--- config.mk ---
export PLATFORM = asap7
export DESIGN_NAME = symbol_tx_flat
export DESIGN_NICKNAME = d
export VERILOG_FILES = /design/src/rtl/symbol_tx_if.sv /design/src/rtl/symbol_tx.sv /design/src/flat_wrapper.sv
export SDC_FILE = /design/constraint.sdc
export NUM_CORES = 1
export LEC_CHECK = 0
export ABC_AREA = 1
export BUFFER_PORTS_ARGS = -buffer_cell BUFx2_ASAP7_75t_R
export CAP_MARGIN = 40
export CORE_MARGIN = 1
export CORE_UTILIZATION = 31
export CORNER = TC
export DETAILED_ROUTE_END_ITERATION = 10
export HOLD_SLACK_MARGIN = 12.0
export PLACE_DENSITY = 0.56
export SETUP_SLACK_MARGIN = 50.0
export SYNTH_ARGS = -nofsm -noshare
export SYNTH_HDL_FRONTEND = slang
export SYNTH_SLANG_ARGS = --single-unit
export TNS_END_PERCENT = 20
--- constraint.sdc ---
# times in ps, capacitances in fF
create_clock -name CLOCK_50 -period 340 [get_ports CLOCK_50]
set_clock_uncertainty 20 [all_clocks]
set_input_delay 51 -clock CLOCK_50 [delete_from_list [all_inputs] [get_ports CLOCK_50]]
set_output_delay 51 -clock CLOCK_50 [all_outputs]
set_load 1 [all_outputs]
--- src/rtl/symbol_tx_if.sv ---
// Byte-source and codec-sample handshake bundle for symbol_tx.
//   write_ready      codec can take one sample this cycle
//   write            sample-write strobe to the codec
//   writedata_left   signed 24-bit sample, left channel
//   writedata_right  signed 24-bit sample, right channel
//   byte_in          byte to transmit
//   byte_valid       byte_in is valid
//   byte_ready       transmitter can accept a byte this cycle
//   busy             frame in progress
// The master modport is the environment (byte source plus codec side);
// the slave modport is the transmitter.
interface symbol_tx_if;
  logic        write_ready;
  logic        write;
  logic [23:0] writedata_left;
  logic [23:0] writedata_right;
  logic [7:0]  byte_in;
  logic        byte_valid;
  logic        byte_ready;
  logic        busy;

  modport master (
    output write_ready, byte_in, byte_valid,
    input  write, writedata_left, writedata_right, byte_ready, busy
  );

  modport slave (
    input  write_ready, byte_in, byte_valid,
    output write, writedata_left, writedata_right, byte_ready, busy
  );
endinterface

--- src/rtl/symbol_tx.sv ---
// BPSK byte transmitter feeding an audio codec.
// Each accepted byte is sent as a 10-bit frame: start (0), 8 data bits LSB first, stop (1).
// Every bit lasts SAMPLES_PER_BIT codec strobes. The carrier is a square wave with
// HALF_PERIOD strobes per half-cycle; a 0 bit inverts it. Idle frames emit silence (0).
// Ports:
//   CLOCK_50  sole clock, rising edge
//   reset     asynchronous, active-low
//   bus       symbol_tx_if slave modport (codec sample handshake + byte input)
module symbol_tx #(
  parameter int unsigned        SAMPLES_PER_BIT = 48,
  parameter int unsigned        HALF_PERIOD     = 4,
  parameter logic signed [23:0] AMPLITUDE       = 24'sh200000
) (
  input logic        CLOCK_50,
  input logic        reset,
  symbol_tx_if.slave bus
);

  localparam int unsigned SampleW = (SAMPLES_PER_BIT > 1) ? $clog2(SAMPLES_PER_BIT) : 1;
  localparam int unsigned PhaseW  = (HALF_PERIOD > 1) ? $clog2(HALF_PERIOD) : 1;
  localparam logic [SampleW-1:0] LastSample = SampleW'(SAMPLES_PER_BIT - 1);
  localparam logic [PhaseW-1:0]  LastPhase  = PhaseW'(HALF_PERIOD - 1);
  // AMPLITUDE <= 8388607, so the negation always fits in 24 bits.
  localparam logic signed [23:0] NegAmplitude = -AMPLITUDE;

  typedef enum logic [1:0] {StIdle, StStart, StData, StStop} state_e;

  state_e             state_q, state_d;
  logic [SampleW-1:0] sample_cnt_q, sample_cnt_d;
  logic [2:0]         bit_idx_q, bit_idx_d;
  logic [PhaseW-1:0]  phase_q, phase_d;
  logic               sign_neg_q, sign_neg_d;
  logic [7:0]         shift_q, shift_d;
  logic [23:0]        data_q, data_d;

  logic        strobe;
  logic        cur_bit;
  logic        last_sample;
  logic [23:0] sample_val;

  assign strobe      = bus.write_ready;
  assign last_sample = (sample_cnt_q == LastSample);

  always_comb begin
    cur_bit = 1'b0;
    unique case (state_q)
      StIdle:  cur_bit = 1'b0;
      StStart: cur_bit = 1'b0;
      StData:  cur_bit = shift_q[0];
      StStop:  cur_bit = 1'b1;
      default: cur_bit = 1'b0;
    endcase
  end

  // Positive carrier XOR (bit == 0) reduces to sign_neg XOR bit.
  always_comb begin
    if (state_q == StIdle) begin
      sample_val = 24'd0;
    end else if (sign_neg_q ^ cur_bit) begin
      sample_val = AMPLITUDE;
    end else begin
      sample_val = NegAmplitude;
    end
  end

  always_comb begin
    state_d      = state_q;
    sample_cnt_d = sample_cnt_q;
    bit_idx_d    = bit_idx_q;
    phase_d      = phase_q;
    sign_neg_d   = sign_neg_q;
    shift_d      = shift_q;
    data_d       = data_q;

    // Carrier and output register run on every strobe, idle included.
    if (strobe) begin
      data_d = sample_val;
      if (phase_q == LastPhase) begin
        phase_d    = '0;
        sign_neg_d = ~sign_neg_q;
      end else begin
        phase_d = phase_q + PhaseW'(1);
      end
    end

    unique case (state_q)
      StIdle: begin
        if (bus.byte_valid) begin
          state_d      = StStart;
          shift_d      = bus.byte_in;
          sample_cnt_d = '0;
          bit_idx_d    = '0;
        end
      end
      StStart, StData, StStop: begin
        if (strobe) begin
          if (!last_sample) begin
            sample_cnt_d = sample_cnt_q + SampleW'(1);
          end else begin
            sample_cnt_d = '0;
            unique case (state_q)
              StStart: state_d = StData;
              StData: begin
                shift_d = shift_q >> 1;
                if (bit_idx_q == 3'd7) begin
                  state_d   = StStop;
                  bit_idx_d = '0;
                end else begin
                  bit_idx_d = bit_idx_q + 3'd1;
                end
              end
              StStop:  state_d = StIdle;
              default: state_d = StIdle;
            endcase
          end
        end
      end
      default: state_d = StIdle;
    endcase
  end

  always_ff @(posedge CLOCK_50 or negedge reset) begin
    if (!reset) begin
      state_q      <= StIdle;
      sample_cnt_q <= '0;
      bit_idx_q    <= '0;
      phase_q      <= '0;
      sign_neg_q   <= 1'b0;
      shift_q      <= '0;
      data_q       <= '0;
    end else begin
      state_q      <= state_d;
      sample_cnt_q <= sample_cnt_d;
      bit_idx_q    <= bit_idx_d;
      phase_q      <= phase_d;
      sign_neg_q   <= sign_neg_d;
      shift_q      <= shift_d;
      data_q       <= data_d;
    end
  end

  assign bus.write           = bus.write_ready;
  assign bus.writedata_left  = data_q;
  assign bus.writedata_right = data_q;
  assign bus.byte_ready      = (state_q == StIdle);
  assign bus.busy            = (state_q != StIdle);

endmodule

--- src/flat_wrapper.sv ---
// flat-port wrapper written by rule: the top's interface ports become plain ports
module symbol_tx_flat 
#(
  parameter int unsigned        SAMPLES_PER_BIT = 48,
  parameter int unsigned        HALF_PERIOD     = 4,
  parameter logic signed [23:0] AMPLITUDE       = 24'sh200000
)
  (CLOCK_50, reset, bus_write_ready, bus_byte_in, bus_byte_valid, bus_write, bus_writedata_left, bus_writedata_right, bus_byte_ready, bus_busy);
  symbol_tx_if bus_i ();
  input logic CLOCK_50;
  input logic reset;
  input wire logic [$bits(bus_i.write_ready)-1:0] bus_write_ready;
  input wire logic [$bits(bus_i.byte_in)-1:0] bus_byte_in;
  input wire logic [$bits(bus_i.byte_valid)-1:0] bus_byte_valid;
  output wire logic [$bits(bus_i.write)-1:0] bus_write;
  output wire logic [$bits(bus_i.writedata_left)-1:0] bus_writedata_left;
  output wire logic [$bits(bus_i.writedata_right)-1:0] bus_writedata_right;
  output wire logic [$bits(bus_i.byte_ready)-1:0] bus_byte_ready;
  output wire logic [$bits(bus_i.busy)-1:0] bus_busy;
  assign bus_i.write_ready = bus_write_ready;
  assign bus_i.byte_in = bus_byte_in;
  assign bus_i.byte_valid = bus_byte_valid;
  assign bus_write = bus_i.write;
  assign bus_writedata_left = bus_i.writedata_left;
  assign bus_writedata_right = bus_i.writedata_right;
  assign bus_byte_ready = bus_i.byte_ready;
  assign bus_busy = bus_i.busy;
  symbol_tx #(.SAMPLES_PER_BIT(SAMPLES_PER_BIT), .HALF_PERIOD(HALF_PERIOD), .AMPLITUDE(AMPLITUDE)) u_core (.CLOCK_50(CLOCK_50), .reset(reset), .bus(bus_i));
endmodule
==> impl_metrics.csv, run 1 <==
group,metric,value,unit
sta,rsz0062_at_grt,"yes",
critical_path,critPathKind,"reg2out",
power,pwr-share-comb,48.7,%
global_routing,grt_max_degree,25,
critical_path,cp_cell_sequence,"NAND2x2 -> BUFx4f -> INVx2 -> BUFx2",
hold_path,hp-start,"bus_byte_in[6]",
power,peakVddDrop,2.535,mV
clocking,clk_pin_slew_worst_paths,41,ps
layout,final_area,29.31,um2
layout,regArea,9.098,um2
synth,yosysWarnings,1,
layout,layoutNonFillerInstCount,317,
power,clock_power_share,10.5,%
clocking,htreeDepth,1,
routing,drt-wirelength-per-cell,1.366,um
floorplan,die-area,123.0,um2
synth,synth_comb_area_leader,"simple AND/OR/NAND/NOR gates",
layout,antenna_cells,0,
power,powerDensity,14410,mW/mm2
critical_path,crit_start,"u_core.state_q[1]$_DFFE_PN0P_",
synth,yosysMostFrequentCell,"BUFx2",
routing,drt_iter0_markers,21,
critical_path,end_kind,"output pin",
sta,relSlewSlack,67.10,%
synth,syn_avg_cell_area,0.1274,um2
job,drv_cap,0,
synth,synth_top_area_share,35.52,%
critical_path,path_delay_family,"flip-flops",
critical_path,path_max_fanout,13,
synth,synth_adder_area_share,0,%
critical_path,regToRegStartpoint,"u_core.sample_cnt_q[1]$_DFFE_PN0P_",
layout,n_fill_cell,422,
synth,synth_compound_area_share,17.19,%
floorplan,initial_utilization,31.88,%
floorplan,die_h,11.09,um
sta,setup_tns,0,ps
placement,dp.cells,303,
synth,synth_ff_type,"DFFASRHQNx1",
hold_path,hp-class,"in2reg",
power,p_switching,162.8,uW
synth,synthSimpleGateAreaFrac,24.99,%
sta,finalHoldViolCount,0,
critical_path,crit_buf_inv,3,
synth,synth_area_leaders,"DFFASRHQNx1 36%, BUFx2 14%, NAND2x1 8.5%, NAND3x1 6.9%, NOR2x1 4.8%",
floorplan,fp.dieW,11.09,um
synth,synth_cell_type_count,26,
global_routing,grt_use_total,4.342,%
clocking,cts_sinks,24,
routing,drc_errors,0,
synth,synth.largest_area_cell,"DFFASRHQNx1",
placement,placed_cell_area,28.08,um2
critical_path,required,269,ps
synth,ys_ff_latch,24,
floorplan,rows,33,
layout,final_nets,264,
routing,drt_wl_total,433,um
sta,post-route-period-util,84.26,%
critical_path,slowest_stage,"DFFASRHQNx1",
sta,final.min_clock_period,286.5,ps
routing,num_vias,1596,
power,p_seq_share,40.8,%
synth,yosysSeqAreaShare,35.52,%
global_routing,grt_pass1_wl,694,um
power,p_leak,17.41,nW
floorplan,io_pins,63,
critical_path,cp.arrival,215,ps
synth,yosys-top-cells-count,"48 x BUFx2, 25 x NAND2x1, 24 x DFFASRHQNx1",
synth,async_flop_share,100.0,%
routing,via_per_inst,5.035,
synth,synth_cells,201,
power,swShare,38.55,%
clocking,cts_tree,"done",
critical_path,cpPeakStageDelay,76,ps
layout,area_growth,14.40,%
clocking,clk_latency,49,ps
sta,slew_violations,0,
global_routing,overflow,0,
routing,ant_nets,0,
layout,multi_input_area,11.61,um2
critical_path,start_kind,"register",
placement,post-dp-hpwl,345.6,um
sta,fmax,3490,MHz
clocking,cts_root_buffer,"BUFx2",
clocking,numCtsBuffers,3,
synth,netlist_area,25.62,um2
synth,synth_xor_area_share,3.130,%
placement,place.gp.congestion,0.5283,
routing,dr.pass1.iters,2,
power,internal-power,259.4,uW
layout,drive_gt1_share,25.10,%
sta,setup_viol,0,
floorplan,core_area,80.35,um2
clocking,cts_buffer_depth,2,
run_status,status,"completed",
global_routing,grt_pass1_vias,1593,
placement,port_buffers,20,
layout,final_util,36.47,%
sta,tightest_slew,105.3,ps
repair_timing:
action	4_1_cts	5_1_grt
pin swaps	1	1
hold buffers	5	0
cloned	0	0
endpoints found under the setup margin	17	12
setup buffers	4	1
hold endpoints to repair	27	0
resized for setup	1	0
area by class of cell:
cell class	instances	share of cell area, %
clock buffer	4	1.343
tie	66	9.851
sequential	24	31.04
inverter	13	1.990
timing repair buffer	36	9.602
tap	66	6.567
multi-input combinational	108	39.60
final timing paths:
check | end | slack, ps | depth (start not counted)
max in group asynchronous | u_core.shift_q[1]$_DFFE_PN0P_ | 251 | 3
max reg2reg | u_core.bit_idx_q[0]$_DFFE_PN0P_ | 58 | 6
min | u_core.shift_q[6]$_DFFE_PN0P_ | 15 | 4
max | bus_byte_ready | 54 | 4
min in group asynchronous | u_core.sample_cnt_q[4]$_DFFE_PN0P_ | 20 | 3
min reg2reg | u_core.shift_q[7]$_DFFE_PN0P_ | 36 | 1
cells by family after synthesis:
group / count (synthesis)
flops: 24
other cells: 2
compound gates: 41
xor+xnor: 5
buf+inv: 67
simple gates: 62
worst min-delay path: stages:
cell and delay (ps):
BUFx2 15, OA21x2 23, NAND3x1 10, NAND2x1 8
per-stage QoR:
stage / total power [mW] / hold slack (ps) / setup slack, ps
after CTS: 0.4247 / 13.41 / 49.28
after global placement: 0.3712 / 39.62 / 40.36
final: 0.4222 / 15.40 / 53.51
after detailed placement: 0.3722 / 39.01 / 34.19
after floorplan: 0.3609 / 9.837 / 71.62
after global routing: 0.4409 / 12.94 / 43.16
registers in the layout, indices dropped and copies added (netlist names):
signal / count
u_core.shift_q: 8
u_core.sample_cnt_q: 6
u_core.state_q: 2
u_core.sign_neg_q: 1
u_core.bit_idx_q: 3
u_core.phase_q: 2
u_core.bus.writedata_left: 2
power by group through the flow:
stage | combinational, mW | clock [mW] | sequential (mW)
CTS | 0.206 | 0.0459 | 0.173
detailed placement | 0.190 | 0 | 0.182
finish | 0.206 | 0.0443 | 0.172
floorplan | 0.189 | 0 | 0.172
global placement | 0.190 | 0 | 0.182
global route | 0.217 | 0.0477 | 0.176
layer usage:
layer / wire [um] / track usage, %
M7: 0 / 0
M4: 44 / 2.135
M5: 30 / 2.218
M3: 192 / 7.977
M6: 0 / 0
M2: 166 / 9.104
cells in the final DEF, fill, tap and decap left out:
cell	instances
OAI22x1	1
BUFx2	28
BUFx4f	1
NAND3x1	11
NOR2x1	14
NAND2x1	25
AND3x1	1
AOI21x1	10
INVx1	12
AOI211x1	1
TIELOx1	42
OA21x2	9
XNOR2x2	2
AND2x2	4
NAND2x2	3
XOR2x2	3
AO22x1	1
OAI21x1	7
OR3x1	3
DFFASRHQNx1	24
OR2x2	1
AO21x1	12
INVx2	1
TIEHIx1	24
BUFx8	1
BUFx3	10
Note: power is estimated with default switching activity, not from simulation.
==> run 2: changes to the inputs <==
PLACE_DENSITY = 0.58   (was 0.56)
clock period = 260 ps   (was 340 ps; I/O delays follow)
==> run 2 against run 1 <==
Compared with the run above: the flow now finishes with violations (negative setup slack); utilization grew 6.1 points; register-to-register slack lost 62 ps; setup slack lost 59 ps; die area is the same; flip-flop and latch count is the same; worst hold slack lost 0.28 ps; power grew 45%; clock power grew 10%; sequential power grew 31%; first-iteration DRC count grew 86%; routed wire length grew 3.5%; sequential share of layout area shrank 4.4 points; critical path type unchanged; highest routed layer unchanged.
==> impl_metrics.csv, run 2 (synthesized netlist as in run 1, its figures left out) <==
group,metric,value,unit
sta,tightest_slew,110.4,ps
placement,place.gp.congestion,0.4909,
run_status,status,"complete, but fails checks",
floorplan,die-area,123.0,um2
floorplan,initial_utilization,31.88,%
global_routing,overflow,0,
placement,dp.cells,317,
critical_path,cp.arrival,206,ps
floorplan,fp.dieW,11.09,um
routing,via_per_inst,4.862,
sta,relSlewSlack,65.50,%
power,pwr-share-comb,55.1,%
critical_path,path_max_fanout,4,
layout,layoutNonFillerInstCount,354,
sta,slew_violations,0,
power,peakVddDrop,3.633,mV
clocking,numCtsBuffers,3,
global_routing,grt_max_degree,25,
placement,port_buffers,20,
hold_path,hold_depth,5,
floorplan,rows,33,
sta,post-route-period-util,102.1,%
sta,setup_viol,8,
layout,final_nets,301,
clocking,clk_pin_slew_worst_paths,46,ps
floorplan,io_pins,63,
layout,area_growth,33.41,%
layout,antenna_cells,0,
power,powerDensity,17940,mW/mm2
sta,final.min_clock_period,265.5,ps
power,p_seq_share,36.9,%
critical_path,r2r_cells,7,
global_routing,grt_pass1_vias,1750,
routing,dr.pass1.iters,3,
layout,final_cell_mix,"42 x TIELOx1, 30 x BUFx3, 29 x BUFx2",
sta,finalHoldViolCount,0,
critical_path,cpPeakStageDelay,80,ps
sta,fmax,3767,MHz
power,swShare,38.66,%
clocking,htreeDepth,1,
critical_path,start_kind,"register",
clocking,cts_sinks,24,
placement,placed_cell_area,29.79,um2
run_status,failed_checks,"negative setup slack",
critical_path,critPathKind,"reg2out",
layout,final_common_cell,"TIELOx1",
clocking,clk_latency,51,ps
routing,ant_nets,0,
global_routing,grt_use_total,4.533,%
global_routing,grt_pass1_wl,733,um
layout,top_regs,"u_core.shift_q x8, u_core.sample_cnt_q x6, u_core.bit_idx_q x3",
critical_path,path_common_cell,"BUFx6f",
critical_path,path_delay_family,"flip-flops",
placement,post-dp-hpwl,349.8,um
critical_path,cp_cell_sequence,"NAND2x2 -> BUFx6f -> INVx4 -> BUFx6f",
routing,drc_errors,0,
job,drv_cap,0,
routing,num_vias,1721,
routing,drt_wl_total,448,um
power,p_leak,26.30,nW
sta,rsz0062_at_grt,"yes",
power,clock_power_share,8.0,%
clocking,cts_buffer_depth,2,
critical_path,required,201,ps
floorplan,core_area,80.35,um2
power,internal-power,376.2,uW
clocking,cts_root_buffer,"BUFx2",
floorplan,die_h,11.09,um
critical_path,end_kind,"output pin",
layout,top_register,"u_core.shift_q",
clocking,cts_tree,"done",
hold_path,hp-class,"in2reg",
sta,setup_ws,-5.485,ps
critical_path,crit_buf_inv,3,
layout,drive_gt1_share,38.54,%
routing,drt_iter0_markers,39,
layout,largest_reg_flops,8,
layout,final_area,34.18,um2
routing,drt-wirelength-per-cell,1.266,um
critical_path,slowest_stage,"DFFASRHQNx1",
power,p_switching,237.1,uW
critical_path,path_depth,4,
-- run 2: changes by cell type in the layout (fill, tap and decap cells not counted), moves of 2 or more --
| cell | previous run | this run |
|---|---|---|
| BUFx3 | 10 | 30 |
| BUFx6f | 0 | 16 |
| NOR2x1 | 14 | 10 |
| NOR2x2 | 0 | 4 |
| INVx1 | 12 | 9 |
| NAND3x1 | 11 | 8 |
| NAND3x2 | 0 | 3 |
| INVx2 | 1 | 3 |
-- run 2: final cells by class --
class                      count  area, um2
multi-input combinational    108      12.35
inverter                      13     0.6561
tie                           66      2.887
sequential                    24      9.098
clock buffer                   3     0.2187
clock inverter                 1    0.07290
fill                         453      46.17
tap                           66      1.925
timing repair buffer          73      6.969
-- run 2: path summary, 6_finish.rpt --
kind                            slack (ps)                     startpoint                                        end
worst max-delay path                    -5  u_core.state_q[0]$_DFFE_PN0P_                             bus_byte_ready
worst max register to register          -4  u_core.state_q[0]$_DFFE_PN0P_              u_core.shift_q[2]$_DFFE_PN0P_
worst min-delay path                    15                 bus_byte_in[7]              u_core.shift_q[7]$_DFFE_PN0P_
min in group asynchronous               19                          reset  u_core.bus.writedata_left[21]$_DFFE_PN0P_
max in group asynchronous              167                          reset         u_core.sample_cnt_q[5]$_DFFE_PN0P_
worst min register to register          36  u_core.shift_q[7]$_DFFE_PN0P_              u_core.shift_q[7]$_DFFE_PN0P_
-- run 2: stage by stage --
step	utilization [%]	TNS [ps]	hold slack (ps)	total power, mW	setup slack (ps)
6_report	42.53	-14.54	15.12	0.6132	-5.485
5_1_grt	42.53	-118.8	13.84	0.6393	-13.03
4_1_cts	42.35	-13.26	14.11	0.6138	-6.852
3_5_place_dp	37.07	0	39.14	0.5165	7.315
3_3_place_gp	37.07	0	39.28	0.5152	7.056
2_1_floorplan	-	0	-2.163	0.4770	1.266
-- run 2: per-layer routing --
metal / vias to the layer above / wire, um / global-route usage, %
M4: 38 / 41 / 2.201
M5: 0 / 32 / 2.218
M7: - / 0 / 0
M6: 0 / 0 / 0
M1: 697 / - / -
M3: 77 / 202 / 8.153
M2: 909 / 173 / 9.827
-- run 2: repair_timing --
| item | CTS | global route |
|---|---|---|
| pin swaps | 29 | 9 |
| hold endpoints to repair | 36 | 0 |
| setup endpoints to repair | 28 | 29 |
| gates resized for setup | 32 | 1 |
| cloned | 1 | 0 |
| setup buffers | 17 | 1 |
| hold buffers | 14 | 0 |
-- run 2: tightest hold or removal path, cell delays in order --
cell,delay (ps)
BUFx2,15
BUFx2,17
BUFx2,17
NAND2x1,12
OAI21x1,8
-- run 2: power groups by stage --
stage	sequential [mW]	clock, mW	combinational [mW]
6_report	0.226	0.0489	0.338
5_1_grt	0.231	0.0534	0.355
4_1_cts	0.228	0.0507	0.336
3_5_place_dp	0.229	0	0.287
3_3_place_gp	0.229	0	0.286
2_1_floorplan	0.226	0	0.251
==> run 3: changes to the inputs <==
MAX_ROUTING_LAYER = M5   (was default)
==> run 3 against run 2 <==
Compared with the run above: the flow still finishes with violations (negative setup slack); first-iteration DRC count down 23%; maximum frequency up 1.1%; design area fell by 3.1%; worst hold slack got worse by 0.36 ps; flip-flop and latch count is the same; global-route usage increased by 1.3 points; non-clock buffer count is 7 lower; critical path type is now reg2reg; final cell count decreased by 2.0%; clock power is 1% higher; routed wire length decreased by 1.3%.
==> impl_metrics.csv, run 3 (synthesized netlist as in run 1, its figures left out) <==
group,metric,value,unit
routing,drt_wl_total,442,um
sta,fmax,3807,MHz
sta,rsz0062_at_grt,"yes",
routing,via_per_inst,5.014,
power,powerDensity,17850,mW/mm2
layout,drive_gt1_share,35.94,%
job,drv_cap,0,
critical_path,path_delay_family,"flip-flops",
power,finalPower,591.4,uW
routing,drc_errors,0,
placement,placed_cell_area,29.79,um2
layout,top_register,"u_core.shift_q",
global_routing,overflow,0,
sta,final.min_clock_period,262.6,ps
power,p_leak,24.22,nW
layout,multi_input_area,12.16,um2
layout,n_fill_cell,421,
clocking,cts_root_buffer,"BUFx2",
critical_path,end_kind,"register",
critical_path,start_kind,"register",
clocking,cts_tree,"done",
global_routing,grt_max_degree,25,
critical_path,path_max_fanout,6,
routing,ant_nets,0,
sta,holdWs,14.76,ps
routing,num_vias,1740,
critical_path,cp.arrival,277,ps
run_status,failed_checks,"negative setup slack",
sta,setup_ws,-2.643,ps
sta,finalHoldViolCount,0,
power,peakVddDrop,3.310,mV
global_routing,grt_pass1_vias,1681,
layout,top_regs,"u_core.shift_q x8, u_core.sample_cnt_q x6, u_core.bit_idx_q x3",
placement,place.gp.congestion,0.5059,
placement,port_buffers,20,
placement,post-dp-hpwl,345.2,um
floorplan,core_area,80.35,um2
global_routing,grt_use_total,5.814,%
clocking,numCtsBuffers,3,
global_routing,grt_pass1_wl,729,um
layout,final_cell_mix,"42 x TIELOx1, 29 x BUFx2, 27 x BUFx3, 24 x DFFASRHQNx1, 24 x TIEHIx1",
layout,final_common_cell,"TIELOx1",
sta,relSlewSlack,65.68,%
floorplan,die-area,123.0,um2
run_status,status,"complete, but fails checks",
floorplan,die_h,11.09,um
sta,tightest_slew,109.8,ps
layout,regArea,9.098,um2
floorplan,rows,33,
clocking,cts_sinks,24,
clocking,clk_pin_slew_worst_paths,45,ps
layout,final_nets,294,
routing,drt_iter0_markers,30,
layout,final_util,41.23,%
floorplan,fp.dieW,11.09,um
layout,final_area,33.13,um2
critical_path,slowest_stage,"DFFASRHQNx1",
sta,slew_violations,0,
critical_path,critPathKind,"reg2reg",
hold_path,hp-class,"in2reg",
layout,area_growth,29.31,%
clocking,htreeDepth,1,
clocking,clk_latency,51,ps
sta,post-route-period-util,101.0,%
critical_path,cpPeakStageDelay,79,ps
sta,setup_viol,5,
routing,dr.pass1.iters,3,
layout,largest_reg_flops,8,
routing,drt-wirelength-per-cell,1.274,um
critical_path,cp_cell_sequence,"NAND2x2 -> BUFx3 -> NAND2x2 -> AOI21x1 -> BUFx3 -> AO21x1 -> NAND2x1",
critical_path,required,274,ps
critical_path,crit_buf_inv,2,
floorplan,io_pins,63,
floorplan,initial_utilization,31.88,%
layout,antenna_cells,0,
clocking,cts_buffer_depth,2,
## run 3: cell types whose count changed in the layout (fill, tap and decap cells not counted)
cell,previous run,this run
INVx1,9,10
NAND3x1,8,9
NOR2x2,4,2
INVx2,3,2
NAND2x1,24,23
BUFx3,30,27
NAND2x2,4,5
BUFx6f,16,12
NAND3x2,3,2
NOR2x1,10,12
## run 3: cell type report
class | count | area share (%)
multi-input combinational | 108 | 36.71
sequential | 24 | 27.46
timing repair buffer | 66 | 18.49
tie | 66 | 8.715
tap | 66 | 5.810
inverter | 13 | 1.937
clock buffer | 3 | 0.6602
clock inverter | 1 | 0.2201
## run 3: timing repair
item / CTS / global route
setup endpoints to repair: 28 / 29
hold buffers: 14 / 0
endpoints found under the hold margin: 36 / 0
gates resized for setup: 23 / 2
gates cloned: 1 / 0
pin swaps: 13 / 4
setup buffers: 10 / 1
## run 3: power breakdown
group / total, mW / internal [mW] / switching, mW
Clock: 0.0495 / 0.0137 / 0.0358
Combinational: 0.317 / 0.169 / 0.148
Sequential: 0.225 / 0.181 / 0.0443
## run 3: path summary, 6_finish.rpt
kind | to | depth (start not counted) | slack [ps] | from
max | u_core.shift_q[2]$_DFFE_PN0P_ | 7 | -3 | u_core.state_q[0]$_DFFE_PN0P_
min | u_core.shift_q[7]$_DFFE_PN0P_ | 5 | 15 | bus_byte_in[7]
max reg2reg | u_core.shift_q[2]$_DFFE_PN0P_ | 7 | -3 | u_core.state_q[0]$_DFFE_PN0P_
min reg2reg | u_core.shift_q[7]$_DFFE_PN0P_ | 1 | 36 | u_core.shift_q[7]$_DFFE_PN0P_
max in group asynchronous | u_core.bit_idx_q[2]$_DFFE_PN0P_ | 4 | 167 | reset
min in group asynchronous | u_core.phase_q[0]$_DFFE_PN0P_ | 4 | 21 | reset
## run 3: routing by layer
layer | wire (um) | track usage, %
M2 | 191 | 10.70
M3 | 190 | 7.952
M4 | 32 | 1.445
M5 | 28 | 1.877
M6 | 0 | -
M7 | 0 | -
## run 3: worst min-delay path: cells and delay by family
kind | cells | cell delay [ps]
compound gates | 1 | 7
simple gates | 1 | 12
buf+inv | 3 | 49
## run 3: per-stage QoR
| step | worst slack [ps] | cells | setup TNS (ps) |
|---|---|---|---|
| 5_1_grt | -12.14 | 347 | -116.8 |
| 3_3_place_gp | 7.113 | 317 | 0 |
| 4_1_cts | -5.203 | 346 | -10.21 |
| 2_1_floorplan | 1.266 | 265 | 0 |
| 3_5_place_dp | 6.747 | 317 | 0 |
| 6_report | -2.643 | 347 | -8.853 |
